--- config.mk ---
export PLATFORM = asap7
export DESIGN_NAME = adc_frame_buffer
export DESIGN_NICKNAME = d
export VERILOG_FILES = /design/src/rtl/adc_frame_buffer.sv
export SDC_FILE = /design/constraint.sdc
export NUM_CORES = 1
export LEC_CHECK = 0
export ABC_AREA = 1
export ABC_CLOCK_PERIOD_IN_PS = 350
export BUFFER_PORTS_ARGS = -buffer_cell BUFx2_ASAP7_75t_R
export CORE_UTILIZATION = 58
export CORNER = BC
export CTS_CLUSTER_SIZE = 28
export DETAILED_ROUTE_END_ITERATION = 16
export PLACE_DENSITY = 0.77
export REMOVE_ABC_BUFFERS = 1
export SLEW_MARGIN = 20
export SYNTH_ARGS = -nofsm -noshare
export SYNTH_HDL_FRONTEND = slang
export SYNTH_SLANG_ARGS = --single-unit
--- constraint.sdc ---
# times in ps, capacitances in fF
create_clock -name CLOCK -period 350 [get_ports CLOCK]
set_input_delay 52.5 -clock CLOCK [delete_from_list [all_inputs] [get_ports CLOCK]]
set_output_delay 52.5 -clock CLOCK [all_outputs]
set_load 1 [all_outputs]
--- src/rtl/adc_frame_buffer.sv ---
// adc_frame_buffer
//   Paces the ADC SPI reader with a periodic SAMPLE strobe, captures each
//   completed ADC word (on the rising edge of the reader's DV level) into a
//   2**ADDR_WIDTH-entry frame memory, and holds the full frame for the FFT
//   stage until it is released with FRAME_DONE.
//
//   Optional feature (compile-time macro SIGNED_SAMPLES_EN):
//     defined   - stored word has its MSB inverted (offset-binary to two's
//                 complement, DC-centred samples for the FFT)
//     undefined - ADC_DATA stored unmodified
//
// Ports
//   CLOCK        in   system clock, single domain
//   RESET        in   synchronous, active-high reset
//   ADC_DATA     in   reader DATA_OUT word
//   ADC_DV       in   reader data-valid level (may stay high several cycles)
//   SAMPLE       out  one-cycle conversion-start strobe to the reader
//   RD_ADDR      in   FFT read address
//   RD_DATA      out  frame word at RD_ADDR, one cycle latency
//   FRAME_READY  out  frame full and held
//   FRAME_DONE   in   one-cycle release pulse from the FFT
//   OVERFLOW     out  sticky: a completed sample was dropped while holding a frame
module adc_frame_buffer #(
    parameter int DATA_WIDTH    = 8,
    parameter int ADDR_WIDTH    = 5,
    parameter int SAMPLE_PERIOD = 64
) (
    input  logic                  CLOCK,
    input  logic                  RESET,
    input  logic [DATA_WIDTH-1:0] ADC_DATA,
    input  logic                  ADC_DV,
    output logic                  SAMPLE,
    input  logic [ADDR_WIDTH-1:0] RD_ADDR,
    output logic [DATA_WIDTH-1:0] RD_DATA,
    output logic                  FRAME_READY,
    input  logic                  FRAME_DONE,
    output logic                  OVERFLOW
);

    localparam int FRAME_LEN = 2 ** ADDR_WIDTH;
    localparam int TIMER_W   = (SAMPLE_PERIOD > 1) ? $clog2(SAMPLE_PERIOD) : 1;
    localparam logic [TIMER_W-1:0]    TIMER_LAST = TIMER_W'(SAMPLE_PERIOD - 1);
    localparam logic [ADDR_WIDTH-1:0] LAST_ADDR  = {ADDR_WIDTH{1'b1}};

    typedef enum logic {
        CAPTURE = 1'b0,
        READY   = 1'b1
    } state_t;

    state_t                  state_q;
    state_t                  state_d;
    logic [ADDR_WIDTH-1:0]   wr_ptr;
    logic [TIMER_W-1:0]      timer;
    logic                    dv_q;
    logic                    cap_evt;
    logic                    wr_en;
    logic                    sample_q;
    logic                    overflow_q;
    logic [DATA_WIDTH-1:0]   rd_data_p1;
    logic [DATA_WIDTH-1:0]   mem [FRAME_LEN];

    function automatic logic [DATA_WIDTH-1:0] to_stored_word(input logic [DATA_WIDTH-1:0] w);
`ifdef SIGNED_SAMPLES_EN
        return {~w[DATA_WIDTH-1], w[DATA_WIDTH-2:0]};
`else
        return w;
`endif
    endfunction

    // A DV level held across many cycles yields exactly one capture.
    assign cap_evt = ADC_DV & ~dv_q;

    always_comb begin
        state_d = state_q;
        wr_en   = 1'b0;
        case (state_q)
            CAPTURE: begin
                // FRAME_DONE is deliberately ignored here, even on the final write.
                if (cap_evt) begin
                    wr_en = 1'b1;
                    if (wr_ptr == LAST_ADDR) begin
                        state_d = READY;
                    end
                end
            end
            READY: begin
                if (FRAME_DONE) begin
                    state_d = CAPTURE;
                end
            end
            default: state_d = CAPTURE;
        endcase
    end

    always_ff @(posedge CLOCK) begin
        if (RESET) begin
            state_q    <= CAPTURE;
            wr_ptr     <= '0;
            timer      <= '0;
            sample_q   <= 1'b0;
            overflow_q <= 1'b0;
            // Treat DV as already high so a level present at release is not captured.
            dv_q       <= 1'b1;
        end else begin
            state_q <= state_d;
            dv_q    <= ADC_DV;
            // wr_ptr wraps naturally to 0 on the final write of a frame.
            if (wr_en) begin
                wr_ptr <= wr_ptr + 1'b1;
            end
            if (state_q == CAPTURE) begin
                if (timer == TIMER_LAST) begin
                    timer    <= '0;
                    sample_q <= 1'b1;
                end else begin
                    timer    <= timer + 1'b1;
                    sample_q <= 1'b0;
                end
            end else begin
                timer    <= '0;
                sample_q <= 1'b0;
            end
            // Release clears the flag even if a capture lands in the same cycle.
            if (state_q == READY) begin
                if (FRAME_DONE) begin
                    overflow_q <= 1'b0;
                end else if (cap_evt) begin
                    overflow_q <= 1'b1;
                end
            end
        end
    end

    // Frame memory: single synchronous write port
    always_ff @(posedge CLOCK) begin
        if (wr_en) begin
            mem[wr_ptr] <= to_stored_word(ADC_DATA);
        end
    end

    // Registered read port, one cycle latency
    always_ff @(posedge CLOCK) begin
        if (RESET) begin
            rd_data_p1 <= '0;
        end else begin
            rd_data_p1 <= mem[RD_ADDR];
        end
    end

    assign SAMPLE      = sample_q;
    assign FRAME_READY = (state_q == READY);
    assign OVERFLOW    = overflow_q;
    assign RD_DATA     = rd_data_p1;

endmodule

==> impl_metrics.env, run 1 <==
export IMPL_grt_pass1_wl_um=6490
export IMPL_fin_crit_sh=0.642
export IMPL_slew_viol_final=0
export IMPL_root_buffer="BUFx4"
export IMPL_post_route_min_period_ps=225
export IMPL_stdcell_area_um2=217
export IMPL_insertion_delay_ps=71
export IMPL_yosysWarnings=1
export IMPL_synth_area_um2=211
export IMPL_dp_hpwl_um=2720
export IMPL_htree_levels=2
export IMPL_grtUsageTotal=0.115
export IMPL_route_antenna_remaining_nets=0
export IMPL_place_ws_ps=104
export IMPL_grt_overflow_total=0
export IMPL_worst_pin_slew_ps=215
export IMPL_async_flop_share=0
export IMPL_path_class="flip-flop to flip-flop"
export IMPL_drt_wl_total_um=4120
export IMPL_ys_top_cells_by_count="286 x INVx1, 279 x DFFHQNx1, 255 x NAND2x1"
export IMPL_grt_max_degree=70
export IMPL_n_fill_cell=1910
export IMPL_outcome="completed"
export IMPL_yosysMostFrequentCell="INVx1"
export IMPL_cts_resized_gates=0
export IMPL_rsz0062_at_grt="false"
export IMPL_drc_errors=0
export IMPL_slowest_delay_ps=56
export IMPL_std_cell_rows=70
export IMPL_cts_tree="done"
export IMPL_die_h_um=21.1
export IMPL_crit_required_ps=415
export IMPL_die_area_um2=444
export IMPL_fmax_mhz=4450
export IMPL_critPathTopFamily="simple AND/OR/NAND/NOR gates"
export IMPL_critPathArrivalTime_ps=289
export IMPL_die_w_um=21.1
export IMPL_via_per_inst=7.19
export IMPL_layout_nets=1776
export IMPL_yosysTopAreaCell="DFFHQNx1"
export IMPL_hold_buffers=3
export IMPL_cts_inserted_buffers=34
export IMPL_ys_seq_area_frac=0.386
export IMPL_place_area_um2=209
export IMPL_cts_sinks=279
export IMPL_drtIter0Drc=298
export IMPL_setup_worst_path_end_class="flip-flop"
export IMPL_clock_skew_ps=5.89
export IMPL_multi_input_area_um2=106
export IMPL_crit_cells=5
export IMPL_cp_max_fo=16
export IMPL_hold_viol=0
export IMPL_core_um2=359
export IMPL_area_delta_synth_final_pct=3.06
export IMPL_io_buffers=27
export IMPL_dr_wl_m3_um=2020
export IMPL_r2r_cells=5
export IMPL_powerDensity_mw_per_mm2=11100
export IMPL_setup_tns_ps=0
export IMPL_drive_above_1_share=0.120
export IMPL_slowest_stage="DFFHQNx1"
export IMPL_place_gp_congestion=0.589
export IMPL_ioPinCount=28
export IMPL_clk_pin_slew_ps=12
export IMPL_route_m4_wl_um=387
export IMPL_postSynthCellCount=1781
export IMPL_dr_pass1_iters=4
export IMPL_synth_top_flop_cell="DFFHQNx1"
export IMPL_crit_chain="INVx1 -> AND3x1 -> NAND2x2 -> NOR2x1 -> AO21x2"
export IMPL_hold_depth=3
export IMPL_power_leakage_nw=141
export IMPL_cts_buffer_depth=3
export IMPL_syn_avg_cell_area_um2=0.118
export IMPL_regArea_um2=81.4
export IMPL_yosysTopAreaCellShare=0.386
export IMPL_synthTopCellsByArea="DFFHQNx1 39%, NAND2x1 11%, NOR2x1 10%"
export IMPL_drt_wirelength_per_cell_um=2.15
export IMPL_hold_class="input port to flip-flop"
export IMPL_setup_violations=0
export IMPL_placedCellCount=1858
export IMPL_holdWs_ps=4.53
export IMPL_crit_buf_inv=1
export IMPL_finalNonFillerCells=1918
export IMPL_cts_setup_buffers=0
export IMPL_cp_start_kind="flip-flop"
export IMPL_first_global_vias=12400
export IMPL_antennaDiodeCount=0
export IMPL_ir_drop_uv=3140
export IMPL_synth_distinct_cells=27
export IMPL_ys_ff_latch=279
export IMPL_num_vias=13800
export IMPL_maxCapViolCount=0
export IMPL_final_setup_worst_slack_ps=125
export IMPL_drt_m2_wl_um=1640
export IMPL_max_slew_margin=0.328
export IMPL_initial_utilization=0.587
-- per-layer routing --
layer / GRT usage / up-vias / share of wire
M4: 0.0180 / 85 / 0.094
M3: 0.235 / 735 / 0.49
M2: 0.288 / 7502 / 0.40
M1: - / 5467 / -
M6: 0 / 0 / 0
M5: 0.0187 / 0 / 0.020
M7: 0 / - / 0
-- worst paths after layout --
kind,startpoint,to,slack (ps)
worst max-delay path,wr_ptr[2],mem[6][5],125
worst min-delay path,FRAME_DONE,FRAME_READY,5
worst max register to register,wr_ptr[2],mem[6][5],125
worst min register to register,timer[5],SAMPLE,45
-- area by class of cell --
| type | instances | area share |
|---|---|---|
| Inverter | 289 | 0.0588 |
| Timing Repair Buffer | 59 | 0.0239 |
| Tap cell | 140 | 0.0188 |
| Multi-Input combinational cell | 1096 | 0.488 |
| Clock buffer | 55 | 0.0364 |
| Sequential cell | 279 | 0.374 |
-- cells in the final DEF (no fill, tap or decap), types with 2 or more instances in the layout --
| cell type | Yosys | layout |
|---|---|---|
| AND2x2 | 10 | 10 |
| AND3x1 | 35 | 35 |
| AND3x2 | 3 | 3 |
| AO21x1 | 215 | 215 |
| AO21x2 | 36 | 36 |
| AOI21x1 | 161 | 161 |
| BUFx2 | 62 | 45 |
| BUFx3 | 23 | 19 |
| BUFx4 | 2 | 6 |
| BUFx4f | 18 | 3 |
| BUFx6f | 9 | 8 |
| BUFx8 | 0 | 32 |
| DFFHQNx1 | 279 | 279 |
| INVx1 | 286 | 285 |
| INVx3 | 0 | 2 |
| NAND2x1 | 255 | 255 |
| NAND2x2 | 31 | 31 |
| NOR2x1 | 245 | 245 |
| OA21x2 | 12 | 12 |
| OAI21x1 | 88 | 88 |
-- state kept, by name, summed over array words and instances, names as in the netlist --
signal,cells
SAMPLE,1
wr_ptr,5
OVERFLOW,1
timer,6
mem,256
FRAME_READY,1
dv_q,1
RD_DATA,8
-- logic make-up after synthesis --
| family | Yosys count | synth area share |
|---|---|---|
| AO/OA/AOI/OAI | 514 | 0.252 |
| buffers and inverters | 406 | 0.112 |
| flip-flops | 279 | 0.386 |
| AND/OR/NAND/NOR | 582 | 0.251 |
-- worst register-to-register path: stages (launching register included) --
cell	delay, ps
DFFHQNx1	56
INVx1	21
AND3x1	47
NAND2x2	56
NOR2x1	18
AO21x2	21
-- report_power, final --
group	internal, mW	switching [mW]
clock	0.554	0.429
combinational	0.0506	0.135
sequential	1.24	0.0104
total	1.84	0.574
-- per-stage QoR --
| step | utilization | total power [mW] |
|---|---|---|
| CTS | 0.604 | 2.42 |
| detailed placement | 0.582 | 1.47 |
| global placement | 0.582 | 1.47 |
| floorplan | - | 1.40 |
| finish | 0.605 | 2.42 |
| global route | 0.605 | 2.46 |
No activity file was read; power rests on OpenSTA's default activity.
==> run 2, diff against run 1 <==
Settings changed: ABC_AREA 1 to 0, ABC_CLOCK_PERIOD_IN_PS 350 to 200, CORE_UTILIZATION 58 to 56, PLACE_DENSITY 0.77 to 0.78.
Clock period 350 ps to 200 ps, I/O delays scaled along.
==> impl_metrics.env, run 2 <==
export IMPL_outcome="complete, but fails checks"
export IMPL_violations="setup timing"
export IMPL_crit_chain="BUFx3 -> NAND3x1 -> OR4x2 -> OR3x1 -> BUFx6f -> NAND2x1 -> OA21x2"
export IMPL_rsz0062_at_grt="true"
export IMPL_hold_viol=0
export IMPL_worst_pin_slew_ps=96.7
export IMPL_first_global_vias=11300
export IMPL_powerDensity_mw_per_mm2=21700
export IMPL_cp_max_fo=16
export IMPL_post_route_util=0.616
export IMPL_grtUsageTotal=0.113
export IMPL_synth_top_flop_cell="DFFHQNx1"
export IMPL_placedCellCount=1593
export IMPL_num_vias=12600
export IMPL_ioPinCount=28
export IMPL_clock_skew_ps=4.53
export IMPL_path_class="flip-flop to flip-flop"
export IMPL_grt_pass1_wl_um=5940
export IMPL_grt_max_degree=33
export IMPL_layout_nets=1528
export IMPL_power_total_mw=4.41
export IMPL_route_antenna_remaining_nets=0
export IMPL_layout_commonest_cell="DFFHQNx1"
export IMPL_slowest_stage="DFFHQNx1"
export IMPL_yosysMostFrequentCell="DFFHQNx1"
export IMPL_clk_pin_slew_ps=12
export IMPL_cts_tree="done"
export IMPL_setup_violations=3
export IMPL_setup_worst_path_end_class="flip-flop"
export IMPL_std_cell_rows=67
export IMPL_cts_sinks=279
export IMPL_root_buffer="BUFx4"
export IMPL_post_route_min_period_ps=202
export IMPL_die_h_um=20.3
export IMPL_via_per_inst=7.56
export IMPL_ir_drop_uv=6370
export IMPL_yosysWarnings=1
export IMPL_layout_common_cells="279 x DFFHQNx1, 215 x NAND2x1, 173 x AO21x1, 154 x NOR2x1, 135 x OA21x2"
export IMPL_synth_area_um2=187
export IMPL_dp_hpwl_um=2610
export IMPL_die_w_um=20.3
export IMPL_syn_avg_cell_area_um2=0.128
export IMPL_drc_errors=0
export IMPL_place_gp_congestion=0.604
export IMPL_drt_wl_total_um=3830
export IMPL_cts_buffer_depth=3
export IMPL_crit_required_ps=261
export IMPL_synthTopCellsByArea="DFFHQNx1 43%, NAND2x1 10%, AO21x1 8.1%"
export IMPL_core_um2=330
export IMPL_insertion_delay_ps=71
export IMPL_yosysTopAreaCellShare=0.435
export IMPL_yosysTopAreaCell="DFFHQNx1"
export IMPL_final_setup_worst_slack_ps=-2.10
export IMPL_drtIter0Drc=373
export IMPL_cp_start_kind="flip-flop"
export IMPL_ff2ff_setup_slack_ps=-2
export IMPL_max_slew_margin=0.698
export IMPL_io_buffers=27
export IMPL_slew_viol_final=0
export IMPL_die_area_um2=411
export IMPL_crit_reg2reg_capture="mem[23][2]"
export IMPL_place_ws_ps=-8.79
export IMPL_ys_ff_latch=279
export IMPL_maxCapViolCount=0
export IMPL_slowest_delay_ps=40
export IMPL_critPathArrivalTime_ps=263
export IMPL_synth_distinct_cells=34
export IMPL_hold_class="input port to flip-flop"
export IMPL_r2r_cells=7
export IMPL_finalNonFillerCells=1668
export IMPL_setup_worst_path_end="mem[23][2]"
export IMPL_top_register="mem"
export IMPL_drive_above_1_share=0.324
export IMPL_ys_top_cells_by_count="279 x DFFHQNx1, 215 x NAND2x1, 173 x AO21x1"
export IMPL_antennaDiodeCount=0
export IMPL_setup_tns_ps=-5.35
export IMPL_reg2reg_from="FRAME_READY"
export IMPL_dr_pass1_iters=4
export IMPL_fmax_mhz=4950
export IMPL_postSynthCellCount=1463
export IMPL_ys_seq_area_frac=0.435
export IMPL_n_fill_cell=1666
export IMPL_power_leakage_nw=140
export IMPL_htree_levels=2
export IMPL_critPathLaunch="FRAME_READY"
export IMPL_async_flop_share=0
export IMPL_cts_inserted_buffers=34
export IMPL_area_delta_synth_final_pct=8.77
export IMPL_largest_reg_flops=256
export IMPL_drt_wirelength_per_cell_um=2.30
export IMPL_fin_crit_sh=1.01
export IMPL_initial_utilization=0.567
export IMPL_grt_overflow_total=0
## run 2: cell count changes in the layout (fill, tap and decap cells not counted), moves of 40 or more
cell,delta
INVx1,-176
NOR2x1,-91
NAND2x1,-40
AOI21x1,-161
OA211x2,+87
AO21x1,-42
OA21x2,+123
OAI21x1,-61
## run 2: worst min path at each step
stage / start / endpoint / slack [ps] / depth (start not counted)
after CTS: FRAME_DONE / FRAME_READY / 0.07 / 5
after detailed placement: timer[5] / SAMPLE / 43 / 2
after floorplan: RESET / FRAME_READY / 26 / 1
after global placement: timer[5] / SAMPLE / 43 / 2
final: ADC_DATA[5] / mem[0][5] / 3 / 2
after global routing: ADC_DATA[5] / mem[0][5] / 0.5 / 2
## run 2: timing repair
item	4_1_cts	5_1_grt
cloned	0	1
setup buffers	1	3
pin swaps	0	3
hold endpoints to repair	29	1
setup endpoints to repair	1	41
hold buffers	10	1
resized for setup	0	9
## run 2: area by class of cell
type | count | area [µm²] | share of cell area
inverter | 112 | 4.94 | 0.0243
multi-input combinational | 956 | 91.5 | 0.449
tap | 134 | 3.91 | 0.0192
clock inverter | 1 | 0.0729 | 0.000358
sequential | 279 | 81.4 | 0.400
clock buffer | 58 | 8.59 | 0.0422
timing repair buffer | 128 | 13.2 | 0.0648
## run 2: kinds of logic after synthesis
logic type	Yosys count	synth area share
AOI/OAI and AO/OA	442	0.242
and+or+nand+nor	511	0.243
buffers and inverters	228	0.0782
DFF	279	0.435
xor gates and xnor gates	3	0.00257
## run 2: per-layer routing
| metal | vias to the layer above | wire (µm) | global-route usage |
|---|---|---|---|
| M5 | 0 | 98 | 0.0244 |
| M4 | 84 | 390 | 0.0212 |
| M6 | 0 | 0 | 0 |
| M3 | 704 | 1800 | 0.222 |
| M1 | 4952 | - | - |
| M2 | 6878 | 1540 | 0.281 |
| M7 | - | 0 | 0 |
## run 2: critical path, delay by kind of cell (launching register included)
kind,cells,cell delay [ps]
AO/OA/AOI/OAI,1,17
buffers and inverters,2,34
AND/OR/NAND/NOR,4,90
flip-flops,1,40
## run 2: metrics by stage
step	cell area, µm²	hold WS [ps]
6_report	204	2.81
5_1_grt	204	0.465
4_1_cts	203	0.0710
3_5_place_dp	193	43.2
3_3_place_gp	193	43.3
2_1_floorplan	177	26.3
## run 2: power by group
| part | switching [mW] | total, mW | internal [mW] |
|---|---|---|---|
| registers | 0.0308 | 2.19 | 2.16 |
| logic | 0.196 | 0.397 | 0.201 |
| clock network | 0.760 | 1.82 | 1.06 |
| total | 0.987 | 4.41 | 3.42 |
==> run 3, diff against run 2 <==
Settings changed: ABC_AREA 0 to 1, CORE_UTILIZATION 56 to 57, PLACE_DENSITY 0.78 to 0.79.
==> impl_metrics.env, run 3 (synthesis results as in run 1) <==
export IMPL_clk_pin_slew_ps=13
export IMPL_drtIter0Drc=271
export IMPL_post_route_util=0.617
export IMPL_place_ws_ps=7.45
export IMPL_critPathArrivalTime_ps=255
export IMPL_slowest_delay_ps=48
export IMPL_num_vias=14200
export IMPL_hold_depth=4
export IMPL_cts_inserted_buffers=34
export IMPL_dr_pass1_iters=4
export IMPL_io_buffers=27
export IMPL_final_setup_worst_slack_ps=9.36
export IMPL_top_register="mem"
export IMPL_crit_chain="BUFx3 -> AND3x1 -> NAND2x2 -> NOR2x1 -> AO21x2"
export IMPL_crit_buf_inv=1
export IMPL_cts_buffer_depth=3
export IMPL_route_antenna_remaining_nets=0
export IMPL_placedCellCount=1890
export IMPL_reg2reg_from="wr_ptr[2]"
export IMPL_worst_pin_slew_ps=86.4
export IMPL_powerDensity_mw_per_mm2=19200
export IMPL_outcome="completed"
export IMPL_die_w_um=21.2
export IMPL_setup_worst_path_end_class="flip-flop"
export IMPL_clock_skew_ps=5.01
export IMPL_cts_sinks=279
export IMPL_maxCapViolCount=0
export IMPL_layout_nets=1839
export IMPL_grtUsageTotal=0.113
export IMPL_power_total_mw=4.30
export IMPL_stdcell_area_um2=223
export IMPL_die_area_um2=451
export IMPL_rsz0062_at_grt="false"
export IMPL_area_delta_synth_final_pct=6.01
export IMPL_place_area_um2=213
export IMPL_crit_reg2reg_capture="mem[26][5]"
export IMPL_fmax_mhz=5250
export IMPL_holdPathEnd="dv_q"
export IMPL_crit_required_ps=264
export IMPL_max_slew_margin=0.730
export IMPL_largest_reg_flops=256
export IMPL_htree_levels=2
export IMPL_finalNonFillerCells=1981
export IMPL_ff2ff_setup_slack_ps=9
export IMPL_critPathLaunch="wr_ptr[2]"
export IMPL_holdWs_ps=5.24
export IMPL_grt_max_degree=30
export IMPL_regArea_um2=81.4
export IMPL_critPathTopFamily="simple AND/OR/NAND/NOR gates"
export IMPL_ioPinCount=28
export IMPL_cp_max_fo=16
export IMPL_fin_crit_sh=0.953
export IMPL_hold_viol=0
export IMPL_r2r_cells=5
export IMPL_dp_hpwl_um=2960
export IMPL_slowest_stage="DFFHQNx1"
export IMPL_ir_drop_uv=5390
export IMPL_die_h_um=21.2
export IMPL_core_um2=362
export IMPL_setup_tns_ps=0
export IMPL_drt_wirelength_per_cell_um=2.12
export IMPL_slew_viol_final=0
export IMPL_antennaDiodeCount=0
export IMPL_drt_wl_total_um=4210
export IMPL_cp_start_kind="flip-flop"
export IMPL_place_gp_congestion=0.591
export IMPL_grt_overflow_total=0
export IMPL_power_leakage_nw=147
export IMPL_root_buffer="BUFx4"
export IMPL_grt_pass1_wl_um=6570
export IMPL_post_route_min_period_ps=191
export IMPL_setup_violations=0
export IMPL_hold_class="input port to flip-flop"
export IMPL_layout_common_cells="284 x INVx1, 279 x DFFHQNx1, 255 x NAND2x1, 245 x NOR2x1, 215 x AO21x1"
export IMPL_drc_errors=0
export IMPL_cts_tree="done"
export IMPL_insertion_delay_ps=71
export IMPL_via_per_inst=7.16
export IMPL_layout_commonest_cell="INVx1"
export IMPL_min_from="ADC_DV"
export IMPL_multi_input_area_um2=106
export IMPL_first_global_vias=12600
export IMPL_path_class="flip-flop to flip-flop"
export IMPL_initial_utilization=0.582
export IMPL_drive_above_1_share=0.150
export IMPL_std_cell_rows=70
export IMPL_n_fill_cell=1891
-- run 3: worst max path at each step --
stage | slack [ps] | end | depth (start not counted)
4_1_cts | 4 | FRAME_READY | 3
6_report | 9 | mem[26][5] | 5
2_1_floorplan | -283 | RD_DATA[4] | 7
3_5_place_dp | 7 | mem[1][6] | 6
5_1_grt | 5 | mem[21][4] | 5
3_3_place_gp | 9 | mem[1][3] | 6
-- run 3: final cells by class --
type	instances	share of cell area
multi-input cells	1096	0.474
flip-flops and latches	279	0.364
inverters	289	0.0572
repair buffers	122	0.0502
clock buffers	54	0.0359
well taps	140	0.0183
clock inverters	1	0.000326
-- run 3: worst register-to-register path, stage delays in order (launching register included) --
cell      delay (ps)
DFFHQNx1          48
BUFx3             22
AND3x1            32
NAND2x2           44
NOR2x1            20
AO21x2            20
-- run 3: what timing repair did --
action	in CTS	in global routing
gates resized for setup	0	1
endpoints found under the hold margin	40	9
hold buffers	29	4
setup buffers	0	3
setup endpoints to repair	0	4
-- run 3: layer usage --
metal  wire [µm]  track usage  vias up  part of all wire
M1             -            -     5593                 -
M2          1640        0.282     7726              0.39
M3          2030        0.224      779              0.48
M4           443       0.0200       81              0.11
M5            96       0.0218        0             0.023
M6             0            0        0                 0
M7             0            0        -                 0
-- run 3: power breakdown --
| part | internal (mW) | leakage [nW] | switching, mW | total [mW] |
|---|---|---|---|---|
| clock network | 0.987 | 6.77 | 0.757 | 1.74 |
| logic | 0.118 | 94.7 | 0.247 | 0.365 |
| registers | 2.17 | 45.7 | 0.0168 | 2.19 |
